Note: the PDK is modified. The flow below ran on IHP SG13G2 with a modified .lib file, in which the cells' delays, pin capacitances and power were randomly rescaled. The results are therefore not those of the original IHP SG13G2. The other PDK files (.lef, .gds, wire RC) are unchanged.

**src/rtl/seg7_scan_ctrl_if.sv**
```systemverilog
// Write-side bus of the seven-segment scan controller: the per-digit pattern
// write strobe and the commit request, as driven from the MCS GPO outputs.
interface seg7_scan_ctrl_if;
    logic       wr;
    logic [1:0] wadr;
    logic [7:0] wdat;
    logic       commit;

    modport master (output wr, wadr, wdat, commit);
    modport slave  (input  wr, wadr, wdat, commit);
endinterface

```
**src/rtl/seg7_scan_ctrl.sv**
```systemverilog
// Four-digit common-anode seven-segment scanner with double-buffered patterns
// committed on frame boundaries. SEG7_HEXDEC_EN selects hex decoding of WDAT.
module seg7_scan_ctrl #(
    parameter int SCAN_DIV  = 50000,
    parameter int BLANK_CYC = 500
) (
    input  logic              clk,
    input  logic              rst_n,
    seg7_scan_ctrl_if.slave   wbus,
    input  logic [3:0]        digen,
    output logic [7:0]        nseg,
    output logic [3:0]        nan,
    output logic              pend,
    output logic              frame
);

    localparam int CW = (SCAN_DIV > 2) ? $clog2(SCAN_DIV) : 1;
    localparam logic [CW-1:0] CNT_LAST = CW'(SCAN_DIV - 1);

    typedef enum logic {BLANK = 1'b0, DRIVE = 1'b1} phase_t;
    // With no blanking gap the slot starts straight in DRIVE, even out of reset.
    localparam phase_t PHASE_RST = (BLANK_CYC > 0) ? BLANK : DRIVE;

    logic [CW-1:0] cnt_r;
    logic [CW-1:0] cnt_nxt_s;
    logic [1:0]    idx_r;
    logic [1:0]    idx_nxt_s;
    phase_t        state_r;
    phase_t        state_nxt_s;
    logic [7:0]    shadow_r [4];
    logic [7:0]    disp_r [4];
    logic [7:0]    wr_pat_s;
    logic          wrap_s;
    logic          xfer_s;
    logic [7:0]    nseg_nxt_s;
    logic [3:0]    nan_nxt_s;
    logic [7:0]    nseg_r;
    logic [3:0]    nan_r;
    logic          pend_r;
    logic          frame_r;

`ifdef SEG7_HEXDEC_EN
    function automatic logic [6:0] hex_to_seg(input logic [3:0] nib);
        logic [6:0] seg;
        case (nib)
            4'h0:    seg = 7'h40;
            4'h1:    seg = 7'h79;
            4'h2:    seg = 7'h24;
            4'h3:    seg = 7'h30;
            4'h4:    seg = 7'h19;
            4'h5:    seg = 7'h12;
            4'h6:    seg = 7'h02;
            4'h7:    seg = 7'h78;
            4'h8:    seg = 7'h00;
            4'h9:    seg = 7'h10;
            4'hA:    seg = 7'h08;
            4'hB:    seg = 7'h03;
            4'hC:    seg = 7'h46;
            4'hD:    seg = 7'h21;
            4'hE:    seg = 7'h06;
            4'hF:    seg = 7'h0E;
            default: seg = 7'h7F;
        endcase
        return seg;
    endfunction

    logic unused_wdat_s;
    assign unused_wdat_s = ^wbus.wdat[6:4];

    // Decode the hex nibble; WDAT[7] set lights the (active-low) decimal point.
    always_comb begin
        wr_pat_s = {~wbus.wdat[7], hex_to_seg(wbus.wdat[3:0])};
    end
`else
    // Raw pattern path: the written byte is stored verbatim.
    always_comb begin
        wr_pat_s = wbus.wdat;
    end
`endif

    // Slot counter, digit index, phase and frame-boundary transfer decision.
    always_comb begin
        wrap_s = (cnt_r == CNT_LAST);
        if (wrap_s) begin
            cnt_nxt_s = '0;
            idx_nxt_s = idx_r + 2'd1;
        end else begin
            cnt_nxt_s = cnt_r + CW'(1);
            idx_nxt_s = idx_r;
        end
        if (int'(cnt_nxt_s) < BLANK_CYC) begin
            state_nxt_s = BLANK;
        end else begin
            state_nxt_s = DRIVE;
        end
        xfer_s = wrap_s && (idx_r == 2'd3) && (pend_r || wbus.commit);
    end

    // Scan position and phase registers.
    always_ff @(posedge clk or negedge rst_n) begin
        if (!rst_n) begin
            cnt_r   <= '0;
            idx_r   <= 2'd0;
            state_r <= PHASE_RST;
        end else begin
            cnt_r   <= cnt_nxt_s;
            idx_r   <= idx_nxt_s;
            state_r <= state_nxt_s;
        end
    end

    // Shadow writes and the shadow-to-display commit at the frame boundary.
    always_ff @(posedge clk or negedge rst_n) begin
        if (!rst_n) begin
            for (int i = 0; i < 4; i++) begin
                shadow_r[i] <= 8'hFF;
                disp_r[i]   <= 8'hFF;
            end
            pend_r  <= 1'b0;
            frame_r <= 1'b0;
        end else begin
            if (wbus.wr) begin
                shadow_r[wbus.wadr] <= wr_pat_s;
            end
            if (xfer_s) begin
                for (int i = 0; i < 4; i++) begin
                    disp_r[i] <= shadow_r[i];
                end
                pend_r  <= 1'b0;
                frame_r <= 1'b1;
            end else begin
                pend_r  <= pend_r | wbus.commit;
                frame_r <= 1'b0;
            end
        end
    end

    // Pin drive for the current phase; a disabled digit stays dark in its slot.
    always_comb begin
        nseg_nxt_s = 8'hFF;
        nan_nxt_s  = 4'hF;
        case (state_r)
            BLANK: begin
                nseg_nxt_s = 8'hFF;
                nan_nxt_s  = 4'hF;
            end
            DRIVE: begin
                if (digen[idx_r]) begin
                    nseg_nxt_s = disp_r[idx_r];
                    nan_nxt_s  = ~(4'b0001 << idx_r);
                end else begin
                    nseg_nxt_s = 8'hFF;
                    nan_nxt_s  = 4'hF;
                end
            end
            default: begin
                nseg_nxt_s = 8'hFF;
                nan_nxt_s  = 4'hF;
            end
        endcase
    end

    // Registered segment and anode outputs.
    always_ff @(posedge clk or negedge rst_n) begin
        if (!rst_n) begin
            nseg_r <= 8'hFF;
            nan_r  <= 4'hF;
        end else begin
            nseg_r <= nseg_nxt_s;
            nan_r  <= nan_nxt_s;
        end
    end

    assign nseg  = nseg_r;
    assign nan   = nan_r;
    assign pend  = pend_r;
    assign frame = frame_r;

endmodule
```
**src/flat_wrapper.sv**
```systemverilog
// flat-port wrapper written by rule: the top's interface ports become plain ports
module seg7_scan_ctrl_flat 
#(
    parameter int SCAN_DIV  = 50000,
    parameter int BLANK_CYC = 500
)
  (clk, rst_n, digen, nseg, nan, pend, frame, wbus_wr, wbus_wadr, wbus_wdat, wbus_commit);
  seg7_scan_ctrl_if wbus_i ();
  input  logic clk;
  input  logic rst_n;
  input  logic [3:0] digen;
  output logic [7:0] nseg;
  output logic [3:0] nan;
  output logic pend;
  output logic frame;
  input wire logic [$bits(wbus_i.wr)-1:0] wbus_wr;
  input wire logic [$bits(wbus_i.wadr)-1:0] wbus_wadr;
  input wire logic [$bits(wbus_i.wdat)-1:0] wbus_wdat;
  input wire logic [$bits(wbus_i.commit)-1:0] wbus_commit;
  assign wbus_i.wr = wbus_wr;
  assign wbus_i.wadr = wbus_wadr;
  assign wbus_i.wdat = wbus_wdat;
  assign wbus_i.commit = wbus_commit;
  seg7_scan_ctrl #(.SCAN_DIV(SCAN_DIV), .BLANK_CYC(BLANK_CYC)) u_core (.clk(clk), .rst_n(rst_n), .wbus(wbus_i), .digen(digen), .nseg(nseg), .nan(nan), .pend(pend), .frame(frame));
endmodule
```
**config.mk**
```make
export PLATFORM = ihp-sg13g2
export DESIGN_NAME = seg7_scan_ctrl_flat
export DESIGN_NICKNAME = d
export VERILOG_FILES = /design/src/rtl/seg7_scan_ctrl_if.sv /design/src/rtl/seg7_scan_ctrl.sv /design/src/flat_wrapper.sv
export SDC_FILE = /design/constraint.sdc
export NUM_CORES = 1
export LEC_CHECK = 0
export BUFFER_PORTS_ARGS = -buffer_cell sg13g2_buf_2
export CAP_MARGIN = 30
export CORE_ASPECT_RATIO = 0.9
export CORE_UTILIZATION = 51
export DETAILED_ROUTE_END_ITERATION = 12
export HOLD_SLACK_MARGIN = 0.05
export LIB_FILES = /design/modified/sg13g2_stdcell_typ_1p20V_25C.lib
export PLACE_DENSITY = 0.81
export SYNTH_ARGS = -nofsm -noshare
export SYNTH_HDL_FRONTEND = slang
export SYNTH_SLANG_ARGS = --single-unit
```
**constraint.sdc**
```tcl
create_clock -name clk -period 2.4 [get_ports clk]
set_input_delay 0.24 -clock clk [delete_from_list [all_inputs] [get_ports clk]]
set_output_delay 0.24 -clock clk [all_outputs]
set_load 0.03 [all_outputs]
```
**ihp-sg13g2_excerpts/config.mk**
```make
# Excerpt of ihp-sg13g2/config.mk
# A value set with ?= is a default, which the design's own settings replace.
export DONT_USE_CELLS += \
sg13g2_lgcp_1 \
sg13g2_sighold \
sg13g2_slgcp_1 \
sg13g2_dfrbp_2
export IO_PLACER_V ?= Metal2
export IO_PLACER_H ?= Metal3
export MIN_ROUTING_LAYER    ?= Metal2
export MAX_ROUTING_LAYER    ?= Metal5
```
**ihp-sg13g2_excerpts/tech.lef**
```lef
# Excerpt of ihp-sg13g2/lef/sg13g2_tech.lef
LAYER Metal1
  TYPE ROUTING ;
  DIRECTION HORIZONTAL ;
  PITCH 0.42 ;
  WIDTH 0.16 ;
END Metal1
LAYER Metal2
  TYPE ROUTING ;
  DIRECTION VERTICAL ;
  PITCH 0.48 ;
  WIDTH 0.20 ;
END Metal2
LAYER Metal3
  TYPE ROUTING ;
  DIRECTION HORIZONTAL ;
  PITCH 0.42 ;
  WIDTH 0.20 ;
END Metal3
LAYER Metal4
  TYPE ROUTING ;
  DIRECTION VERTICAL ;
  PITCH 0.48 ;
  WIDTH 0.20 ;
END Metal4
LAYER Metal5
  TYPE ROUTING ;
  DIRECTION HORIZONTAL ;
  PITCH 0.42 ;
  WIDTH 0.20 ;
END Metal5
# Excerpt of ihp-sg13g2/lef/sg13g2_stdcell.lef
SITE CoreSite
  CLASS CORE ;
  SIZE 0.48 BY 3.78 ;
END CoreSite
```
**ihp-sg13g2_excerpts/setRC.tcl**
```tcl
# Excerpt of ihp-sg13g2/setRC.tcl
# kohm/um and pF/um, for estimates until the routed wires are extracted.
set_layer_rc -layer Metal2 -resistance 2.53519E-03 -capacitance 1.69121E-04
set_layer_rc -layer Metal3 -resistance 1.54329E-03 -capacitance 1.82832E-04
set_layer_rc -layer Metal4 -resistance 6.31424E-04 -capacitance 1.66454E-04
set_layer_rc -layer Metal5 -resistance 6.84051E-04 -capacitance 8.57431E-05
set_wire_rc -signal -resistance 2.07259E-03 -capacitance 1.73072E-04
set_wire_rc -clock -resistance 2.48603E-03 -capacitance 1.44812E-04
```
**ihp-sg13g2_excerpts/modified/cells.lib**
```liberty
/* modified .lib (not the original values) */
/* Excerpt of the modified library that the flow read. It holds, for a selection of cell families,
   the type with the most instances after synthesis. Some cells of the worst setup path after layout
   are included. Delay tables are given for some arcs of that path, cut to the rows and columns near
   its slews and loads. Where several tables fit an arc's edges, the slowest sets its delay; tables
   that set no delay on this path are left out. Further tables are examples, with their first few
   index points only. Everything else is left out. */
/* /design/modified/sg13g2_stdcell_typ_1p20V_25C.lib (modified) */
library (sg13g2_stdcell_typ_1p20V_25C) {
  delay_model : table_lookup;
  capacitive_load_unit (1,pf);
  leakage_power_unit : "1pW";
  time_unit : "1ns";
  voltage_unit : "1V";
  nom_voltage : 1.2;
  power_lut_template (POWER_7x7ds1) {
    variable_1 : input_transition_time;
    variable_2 : total_output_net_capacitance;
  }
  lu_table_template (TIMING_DELAY_7x7ds1) {
    variable_1 : input_net_transition;
    variable_2 : total_output_net_capacitance;
  }
  power_lut_template (passive_POWER_7x1ds1) {
    variable_1 : input_transition_time;
  }
  cell (sg13g2_a21oi_1) {
    area : 9.072;
    cell_leakage_power : 135.083;
    pin (Y) {
      direction : "output";
      function : "!((A1*A2)+B1)";
      timing () {
        related_pin : "A1";
        timing_sense : negative_unate;
        timing_type : combinational;
        cell_rise (TIMING_DELAY_7x7ds1) {
          index_1 ("0.0186, 0.0966, 0.174");
          index_2 ("0.001, 0.0234");
          values ( \
            "0.0539467, 0.205508", \
            "0.083545, 0.242836", \
            "0.0997471, 0.27422" \
          );
        }
      }
    }
    pin (A1) {
      direction : "input";
      capacitance : 0.00355643;
      rise_capacitance : 0.00352339;
      fall_capacitance : 0.00358947;
    }
    pin (A2) {
      direction : "input";
      capacitance : 0.0035984;
      rise_capacitance : 0.00365307;
      fall_capacitance : 0.00354373;
    }
    pin (B1) {
      direction : "input";
      capacitance : 0.00339638;
      rise_capacitance : 0.00347958;
      fall_capacitance : 0.00331319;
    }
  }
  cell (sg13g2_and4_1) {
    area : 14.5152;
    cell_leakage_power : 246.093;
    pin (X) {
      direction : "output";
      function : "(A*B*C*D)";
      timing () {
        related_pin : "B";
        timing_sense : positive_unate;
        timing_type : combinational;
        cell_rise (TIMING_DELAY_7x7ds1) {
          index_1 ("0.0966, 0.174, 0.3294");
          index_2 ("0.0234, 0.039");
          values ( \
            "0.276627, 0.32888", \
            "0.305348, 0.357814", \
            "0.350748, 0.403618" \
          );
        }
      }
    }
    pin (A) {
      direction : "input";
      capacitance : 0.00222758;
      rise_capacitance : 0.00221502;
      fall_capacitance : 0.00224015;
    }
    pin (B) {
      direction : "input";
      capacitance : 0.00234604;
      rise_capacitance : 0.00237844;
      fall_capacitance : 0.00231363;
    }
    pin (C) {
      direction : "input";
      capacitance : 0.00234172;
      rise_capacitance : 0.00238287;
      fall_capacitance : 0.00230057;
    }
    pin (D) {
      direction : "input";
      capacitance : 0.0023492;
      rise_capacitance : 0.00239923;
      fall_capacitance : 0.00229916;
    }
  }
  cell (sg13g2_buf_1) {
    area : 7.2576;
    cell_leakage_power : 159.96;
    pin (X) {
      direction : "output";
      function : "A";
      timing () {
        related_pin : "A";
        timing_sense : positive_unate;
        timing_type : combinational;
        cell_fall (TIMING_DELAY_7x7ds1) {
          index_1 ("0.0186, 0.0966");
          index_2 ("0.001, 0.0234, 0.039, 0.0648");
          values ( \
            "0.0779935, 0.159679, 0.211306, 0.296249", \
            "0.126512, 0.210361, 0.262086, 0.347097" \
          );
        }
      }
    }
    pin (A) {
      direction : "input";
      capacitance : 0.002535;
      rise_capacitance : 0.00256786;
      fall_capacitance : 0.00250214;
    }
  }
  cell (sg13g2_buf_4) {
    area : 14.5152;
    pin (X) {
      direction : "output";
      function : "A";
      timing () {
        related_pin : "A";
        timing_sense : positive_unate;
        timing_type : combinational;
        cell_fall (TIMING_DELAY_7x7ds1) {
          index_1 ("0.0186, 0.0966");
          index_2 ("0.001, 0.0936");
          values ( \
            "0.092418, 0.187436", \
            "0.147771, 0.244281" \
          );
        }
      }
    }
    pin (A) {
      direction : "input";
      capacitance : 0.00414641;
      rise_capacitance : 0.0043223;
      fall_capacitance : 0.00397052;
    }
  }
  cell (sg13g2_dfrbpq_1) {
    area : 48.9888;
    cell_leakage_power : 806.615;
    pin (Q) {
      direction : "output";
      function : "IQ";
      timing () {
        related_pin : "CLK";
        timing_sense : non_unate;
        timing_type : rising_edge;
        cell_rise (TIMING_DELAY_7x7ds1) {
          index_1 ("0.0186, 0.0966, 0.174");
          index_2 ("0.001, 0.0234");
          values ( \
            "0.27042, 0.383292", \
            "0.335418, 0.449284", \
            "0.379825, 0.493482" \
          );
        }
      }
    }
    pin (CLK) {
      direction : "input";
      capacitance : 0.00235423;
      rise_capacitance : 0.00252395;
      fall_capacitance : 0.00215622;
      internal_power () {
        rise_power (passive_POWER_7x1ds1) {
          index_1 ("0.0186, 0.0966, 0.174");
          values ( \
            "0.0111573, 0.0107671, 0.0107938" \
          );
        }
      }
    }
    pin (D) {
      direction : "input";
      capacitance : 0.00120668;
      rise_capacitance : 0.0011981;
      fall_capacitance : 0.00121526;
    }
    pin (RESET_B) {
      direction : "input";
      capacitance : 0.00432366;
      rise_capacitance : 0.0043321;
      fall_capacitance : 0.00431662;
    }
    ff (IQ,IQN) {
      clear : "RESET_B'";
      clocked_on : "CLK";
      next_state : "D";
    }
  }
  cell (sg13g2_inv_1) {
    area : 5.4432;
    cell_leakage_power : 76.8639;
    pin (Y) {
      direction : "output";
      function : "!(A)";
      timing () {
        related_pin : "A";
        timing_sense : negative_unate;
        timing_type : combinational;
        cell_rise (TIMING_DELAY_7x7ds1) {
          index_1 ("0.0186, 0.0966");
          index_2 ("0.001, 0.0234, 0.039");
          values ( \
            "0.0368108, 0.151965, 0.229365", \
            "0.0713018, 0.228008, 0.308492" \
          );
        }
      }
    }
    pin (A) {
      direction : "input";
      capacitance : 0.00275275;
      rise_capacitance : 0.00280243;
      fall_capacitance : 0.00270308;
    }
  }
  cell (sg13g2_mux2_1) {
    area : 18.144;
    cell_leakage_power : 302.997;
    pin (X) {
      direction : "output";
      function : "(!S*A0)+(S*A1)";
      timing () {
        related_pin : "S";
        timing_sense : negative_unate;
        timing_type : combinational;
        when : "(A0 * !A1)";
        cell_rise (TIMING_DELAY_7x7ds1) {
          index_1 ("0.0966, 0.174");
          index_2 ("0.001, 0.0234");
          values ( \
            "0.144397, 0.211663", \
            "0.164486, 0.231726" \
          );
        }
      }
      internal_power () {
        related_pin : "S";
        rise_power (POWER_7x7ds1) {
          index_1 ("0.0186, 0.0966");
          index_2 ("0.001, 0.0234");
          values ( \
            "0.00835063, 0.00870078", \
            "0.0082666, 0.00859899" \
          );
        }
      }
    }
    pin (A0) {
      direction : "input";
      capacitance : 0.00314202;
      rise_capacitance : 0.00319;
      fall_capacitance : 0.00309403;
    }
    pin (A1) {
      direction : "input";
      capacitance : 0.00325961;
      rise_capacitance : 0.0033074;
      fall_capacitance : 0.00321182;
    }
    pin (S) {
      direction : "input";
      capacitance : 0.00570685;
      rise_capacitance : 0.00575915;
      fall_capacitance : 0.00565455;
    }
  }
  cell (sg13g2_nand2_1) {
    area : 7.2576;
    cell_leakage_power : 115.369;
    pin (Y) {
      direction : "output";
      function : "!(A*B)";
    }
    pin (A) {
      direction : "input";
      capacitance : 0.00274163;
      rise_capacitance : 0.00278126;
      fall_capacitance : 0.00270201;
    }
    pin (B) {
      direction : "input";
      capacitance : 0.00282921;
      rise_capacitance : 0.00294123;
      fall_capacitance : 0.00271719;
    }
  }
  cell (sg13g2_nand3b_1) {
    area : 12.7008;
    pin (Y) {
      direction : "output";
      function : "!(!A_N*B*C)";
      timing () {
        related_pin : "C";
        timing_sense : negative_unate;
        timing_type : combinational;
        cell_fall (TIMING_DELAY_7x7ds1) {
          index_1 ("0.0966, 0.174, 0.3294");
          index_2 ("0.001, 0.0234");
          values ( \
            "0.103118, 0.274611", \
            "0.123335, 0.306164", \
            "0.151555, 0.360429" \
          );
        }
      }
    }
    pin (A_N) {
      direction : "input";
      capacitance : 0.00211143;
      rise_capacitance : 0.00213989;
      fall_capacitance : 0.00208296;
    }
    pin (B) {
      direction : "input";
      capacitance : 0.00282444;
      rise_capacitance : 0.00292485;
      fall_capacitance : 0.00272401;
    }
    pin (C) {
      direction : "input";
      capacitance : 0.00284035;
      rise_capacitance : 0.00295559;
      fall_capacitance : 0.0027251;
    }
  }
  cell (sg13g2_nor2_1) {
    area : 7.2576;
    cell_leakage_power : 92.0451;
    pin (Y) {
      direction : "output";
      function : "!(A+B)";
    }
    pin (A) {
      direction : "input";
      capacitance : 0.00258458;
      rise_capacitance : 0.00256035;
      fall_capacitance : 0.0026088;
    }
    pin (B) {
      direction : "input";
      capacitance : 0.0024812;
      rise_capacitance : 0.00254385;
      fall_capacitance : 0.00241854;
    }
  }
  cell (sg13g2_nor3_2) {
    area : 16.3296;
    pin (Y) {
      direction : "output";
      function : "!(A+B+C)";
      timing () {
        related_pin : "C";
        timing_sense : negative_unate;
        timing_type : combinational;
        cell_rise (TIMING_DELAY_7x7ds1) {
          index_1 ("0.0966, 0.174");
          index_2 ("0.001, 0.0468, 0.078");
          values ( \
            "0.0646605, 0.26304, 0.391334", \
            "0.0779257, 0.291507, 0.419747" \
          );
        }
      }
    }
    pin (A) {
      direction : "input";
      capacitance : 0.00489574;
      rise_capacitance : 0.00483982;
      fall_capacitance : 0.00495165;
    }
    pin (B) {
      direction : "input";
      capacitance : 0.00488903;
      rise_capacitance : 0.00488763;
      fall_capacitance : 0.00489042;
    }
    pin (C) {
      direction : "input";
      capacitance : 0.00473607;
      rise_capacitance : 0.00488168;
      fall_capacitance : 0.00459046;
    }
  }
  cell (sg13g2_o21ai_1) {
    area : 9.072;
    cell_leakage_power : 200.091;
    pin (Y) {
      direction : "output";
      function : "!((A1+A2)*B1)";
      timing () {
        related_pin : "A1";
        timing_sense : negative_unate;
        timing_type : combinational;
        cell_rise (TIMING_DELAY_7x7ds1) {
          index_1 ("0.0186, 0.0966, 0.174");
          index_2 ("0.001, 0.0234, 0.039");
          values ( \
            "0.0748625, 0.250462, 0.370702", \
            "0.10679, 0.286756, 0.407313", \
            "0.12755, 0.317817, 0.438815" \
          );
        }
      }
      internal_power () {
        related_pin : "B1";
        rise_power (POWER_7x7ds1) {
          index_1 ("0.0186, 0.0966, 0.174");
          index_2 ("0.001, 0.0234, 0.039");
          values ( \
            "0.0019678, 0.00256453, 0.00255567", \
            "0.00178959, 0.00229028, 0.00233556", \
            "0.00196188, 0.0021222, 0.00228064" \
          );
        }
      }
    }
    pin (A1) {
      direction : "input";
      capacitance : 0.00323669;
      rise_capacitance : 0.00332561;
      fall_capacitance : 0.00314776;
    }
    pin (A2) {
      direction : "input";
      capacitance : 0.00320698;
      rise_capacitance : 0.00338644;
      fall_capacitance : 0.00302751;
    }
    pin (B1) {
      direction : "input";
      capacitance : 0.00308124;
      rise_capacitance : 0.00316764;
      fall_capacitance : 0.00299485;
    }
  }
  cell (sg13g2_or2_1) {
    area : 9.072;
    cell_leakage_power : 144.768;
    pin (X) {
      direction : "output";
      function : "(A+B)";
      timing () {
        related_pin : "A";
        timing_sense : positive_unate;
        timing_type : combinational;
        cell_rise (TIMING_DELAY_7x7ds1) {
          index_1 ("0.0186, 0.0966");
          index_2 ("0.001, 0.0234");
          values ( \
            "0.0698947, 0.151703", \
            "0.115978, 0.198435" \
          );
        }
      }
    }
    pin (A) {
      direction : "input";
      capacitance : 0.00283906;
      rise_capacitance : 0.00282819;
      fall_capacitance : 0.00284992;
    }
    pin (B) {
      direction : "input";
      capacitance : 0.00264169;
      rise_capacitance : 0.0027013;
      fall_capacitance : 0.00258206;
    }
  }
  cell (sg13g2_xnor2_1) {
    area : 14.5152;
    cell_leakage_power : 391.482;
    pin (Y) {
      direction : "output";
      function : "!(A^B)";
      timing () {
        related_pin : "A";
        timing_sense : non_unate;
        timing_type : combinational;
        cell_rise (TIMING_DELAY_7x7ds1) {
          index_1 ("0.0186, 0.0966");
          index_2 ("0.001, 0.0234");
          values ( \
            "0.0669072, 0.22929", \
            "0.100783, 0.268857" \
          );
        }
      }
    }
    pin (A) {
      direction : "input";
      capacitance : 0.004385;
      rise_capacitance : 0.00441088;
      fall_capacitance : 0.00435911;
    }
    pin (B) {
      direction : "input";
      capacitance : 0.00396888;
      rise_capacitance : 0.0039855;
      fall_capacitance : 0.00395227;
    }
  }
}
```
Results with the modified .lib:
* Use of the excerpt's cells after synthesis
** Instances and area
- dfrbpq_1 :: number 97, area of all instances 4751.9 sq um
- nand2_1 :: number 41, area of all instances 297.6 sq um
- mux2_1 :: number 33, area of all instances 598.8 sq um
- o21ai_1 :: number 33, area of all instances 299.4 sq um
- inv_1 :: number 18, area of all instances 98.0 sq um
- nor2_1 :: number 13, area of all instances 94.3 sq um
- xnor2_1 :: number 11, area of all instances 159.7 sq um
- buf_1 :: number 10, area of all instances 72.6 sq um
- and4_1 :: number 4, area of all instances 58.1 sq um
- a21oi_1 :: number 3, area of all instances 27.2 sq um
- nand3b_1 :: number 2, area of all instances 25.4 sq um
- or2_1 :: number 2, area of all instances 18.1 sq um
- nor3_2 :: number 1, area of all instances 16.3 sq um
- buf_4 :: number 1, area of all instances 14.5 sq um
- types not in the excerpt (14) :: number 49, area of all instances 798.3 sq um
- all cells :: number 318, area of all instances 7330.2 sq um

* Worst setup path after layout, arc by arc
Extracted parasitics: loads include the wires, and delays are computed at the effective capacitance, not at the whole load.
** Start of the path
- Path type :: flip-flop to flip-flop
- Clock arrival at the launching flip-flop :: 0.5496 ns
** Arc by arc
- dfrbpq_1 :: arc CLK->Q, edges rise->rise, input wire delay 0.0000 ns, slew at the input 0.0578 ns, fanout 5, load capacitance 0.0192 pF, arc delay 0.3949 ns
- and4_1 :: arc B->X, edges rise->rise, input wire delay 0.0001 ns, slew at the input 0.1475 ns, fanout 8, load capacitance 0.0364 pF, arc delay 0.3390 ns
- nand2_2 :: arc A->Y, edges rise->fall, input wire delay 0.0005 ns, slew at the input 0.1883 ns, fanout 3, load capacitance 0.0158 pF, arc delay 0.1329 ns
- nor3_2 :: arc C->Y, edges fall->rise, input wire delay 0.0002 ns, slew at the input 0.1003 ns, fanout 6, load capacitance 0.0218 pF, arc delay 0.1556 ns
- nand3b_1 :: arc C->Y, edges rise->fall, input wire delay 0.0002 ns, slew at the input 0.1656 ns, fanout 1, load capacitance 0.0051 pF, arc delay 0.1541 ns
- buf_4 :: arc A->X, edges fall->fall, input wire delay 0.0000 ns, slew at the input 0.0930 ns, fanout 8, load capacitance 0.0508 pF, arc delay 0.1962 ns
- buf_1 :: arc A->X, edges fall->fall, input wire delay 0.0013 ns, slew at the input 0.0796 ns, fanout 4, load capacitance 0.0243 pF, arc delay 0.2023 ns
- mux2_1 :: arc S->X, edges fall->rise, input wire delay 0.0001 ns, slew at the input 0.1209 ns, fanout 1, load capacitance 0.0075 pF, arc delay 0.1701 ns
** End of the path
- Arrival time :: 2.2972 ns
- Data required time :: 2.7508 ns
- Setup slack :: 0.4536 ns

Results with the modified .lib:
==> key figures <==
Status
  • Run status: finished with violations
  • Failing checks: fanout limit

Placement
  • Placement Cell Area: between 7000 and 8000 sq um
  • Dpl hpwl: around 7.8 mm
  • RD Place Congestion: 0.464
  • Post-Place Setup Slack: about 170 ps
  • I/O Buffers: 31

Critical path
  • Kind of critical path: reg2reg
  • Crit path required time: ~2800 ps
  • Reg2Reg Setup Slack: about 450 ps
  • Largest fanout on the critical path: 8
  • CP arrival: 2300 ps
  • Startpoint types: flop
  • Worst setup EP type: flop

Synth
  • Avg Inst Size Synth: 23.1 sq um
  • Cells after Synth: 318
  • Synth Register Bits: 97
  • Synth Warn #: 1
  • Synth unique cells: 28
  • Cell area after synthesis: 7330 sq um
  • Syn_nets: approximately 340
  • Post-synthesis sequential area ratio: roughly 65%
  • Top FF cell, synth: dfrbpq_1

Job
  • Max Cap Viol: 0

Global routing
  • Initial antenna violation count: 0
  • Total grt overflow: 0
  • First-pass GRT wire length: roughly 18 mm
  • Pin count of the biggest net entering global routing: 17
  • Total Routing Usage GR: under 10%
  • Vias in the first global route: between 2000 and 3000

Timing
  • Fin crit period: between 1500 and 2000 ps
  • Final setup margin: ~450 ps
  • Period utilization: a little over 80%
  • Worst Tran Pin Value: 436 ps
  • # setup viols final: 0
  • Worst Skew: between 4 and 5 ps
  • Setup TNS Final: 0 ps
  • Achievable Freq: approximately 0.5 GHz
  • Max-fanout violation count: 1
  • Final Slew Violations: 0
  • Slew HR: 82.6%
  • RSZ-0062 raised after global routing: no
  • Fin. Hold Viols: 0

Clock tree
  • Longest Clk Path Bufs: 2
  • Worst-Skew Late Latency: between 500 and 600 ps
  • Total CTS buffers: 17
  • Clock sinks: 97
  • CTS root buf: buf_4
  • Resize count post-CTS: 0
  • TritonCTS clock tree: done
  • CTS H-tree depth: 4
  • Clock transition at path regs: around 60 ps

Detailed routing
  • DR DRC count: 0
  • Final WL: roughly 11 mm
  • TritonRoute pass-1 iters: 4
  • Post-route ant nets: 0
  • Vias per cell: between 5 and 6
  • Vias: 2489
  • DR WL/cell: 25.7 microns
  • Drt initial violations: 139

Layout
  • Leading cell types in the layout, fill and taps excluded: 97 x dfrbpq_1, 53 x buf_1, 41 x nand2_1
  • Area Overhead vs Synth: 14.7%
  • Area occupied by multi-input gates: 2300 sq um
  • Share of cells above drive strength 1: about an eighth
  • Antenna Cells: 0
  • Storage element area: between 4000 and 5000 sq um
  • Finished Cell Area: around 8400 sq um
  • Utilization after layout: roughly three fifths
  • FILL cells: 662
  • Final net count: 420
  • Most common cell after layout, fill and taps aside: dfrbpq_1

Power
  • Max IR drop VDD: slightly above 0.01 V
  • Leak: ~0.45 uW
  • PD cells: around 390 nW/um^2
  • Tot Pwr: approximately 3300 uW

Floorplan
  • Core Area: about 14000 sq um
  • Boundary Pins: 32
  • Chip height: 149 microns
  • Well Taps: 0
  • Starting Density: ~53%
  • Row count: 29
  • Die width: between 150 and 200 microns
  • Die area: between 20000 and 25000 sq um

Hold path
  • Min-Delay Path Class: in2reg
==> path summary, 6_finish.rpt <==
kind                                            startpoint                               to  cells after the start
max in group asynchronous                            rst_n         u_core.state_r$_DFF_PN0_                      4
min in group asynchronous                            rst_n     u_core.disp_r[6]$_DFFE_PN1P_                      2
min                                                wbus_wr  u_core.shadow_r[18]$_DFFE_PN1P_                      4
max reg2reg                      u_core.cnt_r[0]$_DFF_PN0_    u_core.disp_r[11]$_DFFE_PN1P_                      7
max                              u_core.cnt_r[0]$_DFF_PN0_    u_core.disp_r[11]$_DFFE_PN1P_                      7
min reg2reg                u_core.shadow_r[20]$_DFFE_PN1P_  u_core.shadow_r[20]$_DFFE_PN1P_                      2
==> area by class of cell <==
type | count | area share, %
Multi-Input combinational cell | 186 | 27.3
Sequential cell | 97 | 56.5
Timing Repair Buffer | 82 | 9.08
Clock buffer | 32 | 5.95
Inverter | 18 | 1.17
==> power by group <==
group / switching [uW] / total (uW) / internal (uW)
Combinational: 57.5 / 99.9 / 42.3
Clock: 385 / 889 / 504
Sequential: 29.4 / 2310 / 2280
Total: 472 / 3300 / 2830
==> cells by family after synthesis <==
| logic type | after synthesis | share of synthesized area (%) |
|---|---|---|
| AOI/OAI and AO/OA | 36 | 4.46 |
| xor gates and xnor gates | 17 | 3.37 |
| buffers and inverters | 35 | 3.86 |
| DFF | 97 | 64.8 |
| muxes | 42 | 12.8 |
| and+or+nand+nor | 91 | 10.6 |
==> critical path, cell delays in order, from the launching register on <==
cell,delay (ps)
dfrbpq_1,390
and4_1,340
nand2_2,130
nor3_2,160
nand3b_1,150
buf_4,200
buf_1,200
mux2_1,170
==> flip-flops by register name, indices dropped and copies added, names as in the netlist <==
register,count
u_core.cnt_r,16
u_core.disp_r,32
u_core.frame,1
u_core.idx_r,2
u_core.nan,4
u_core.nseg,8
u_core.pend,1
u_core.shadow_r,32
u_core.state_r,1
==> stage by stage <==
step                cells  hold slack [ps]
floorplan             318              356
finish                415              104
global placement      372              446
CTS                   414             82.8
detailed placement    372              455
global route          415              105
==> metal layers <==
layer	track usage [%]	up-vias	wire length (microns)
Metal5	0	-	0
Metal3	9.60	14	4460
Metal1	-	1339	-
Metal2	17.6	1136	6070
Metal4	0	0	143
==> synth_stat cells, types with 4 or more instances <==
master	n	share of area, %
o21ai_1	33	4.1
buf_1	10	0.99
dfrbpq_1	97	65
nand2_1	41	4.1
nor2b_1	10	1.2
mux4_1	9	4.7
xor2_1	6	1.2
mux2_1	33	8.2
and4_1	4	0.79
xnor2_1	11	2.2
inv_1	18	1.3
nor2_1	13	1.3
nand3_1	6	0.74
==> timing repair <==
item,CTS,global route
hold buffers,10,0
endpoints found under the hold margin,34,0
setup buffers,0,1
endpoints found under the setup margin,0,28
No activity file was read; power rests on OpenSTA's default activity.
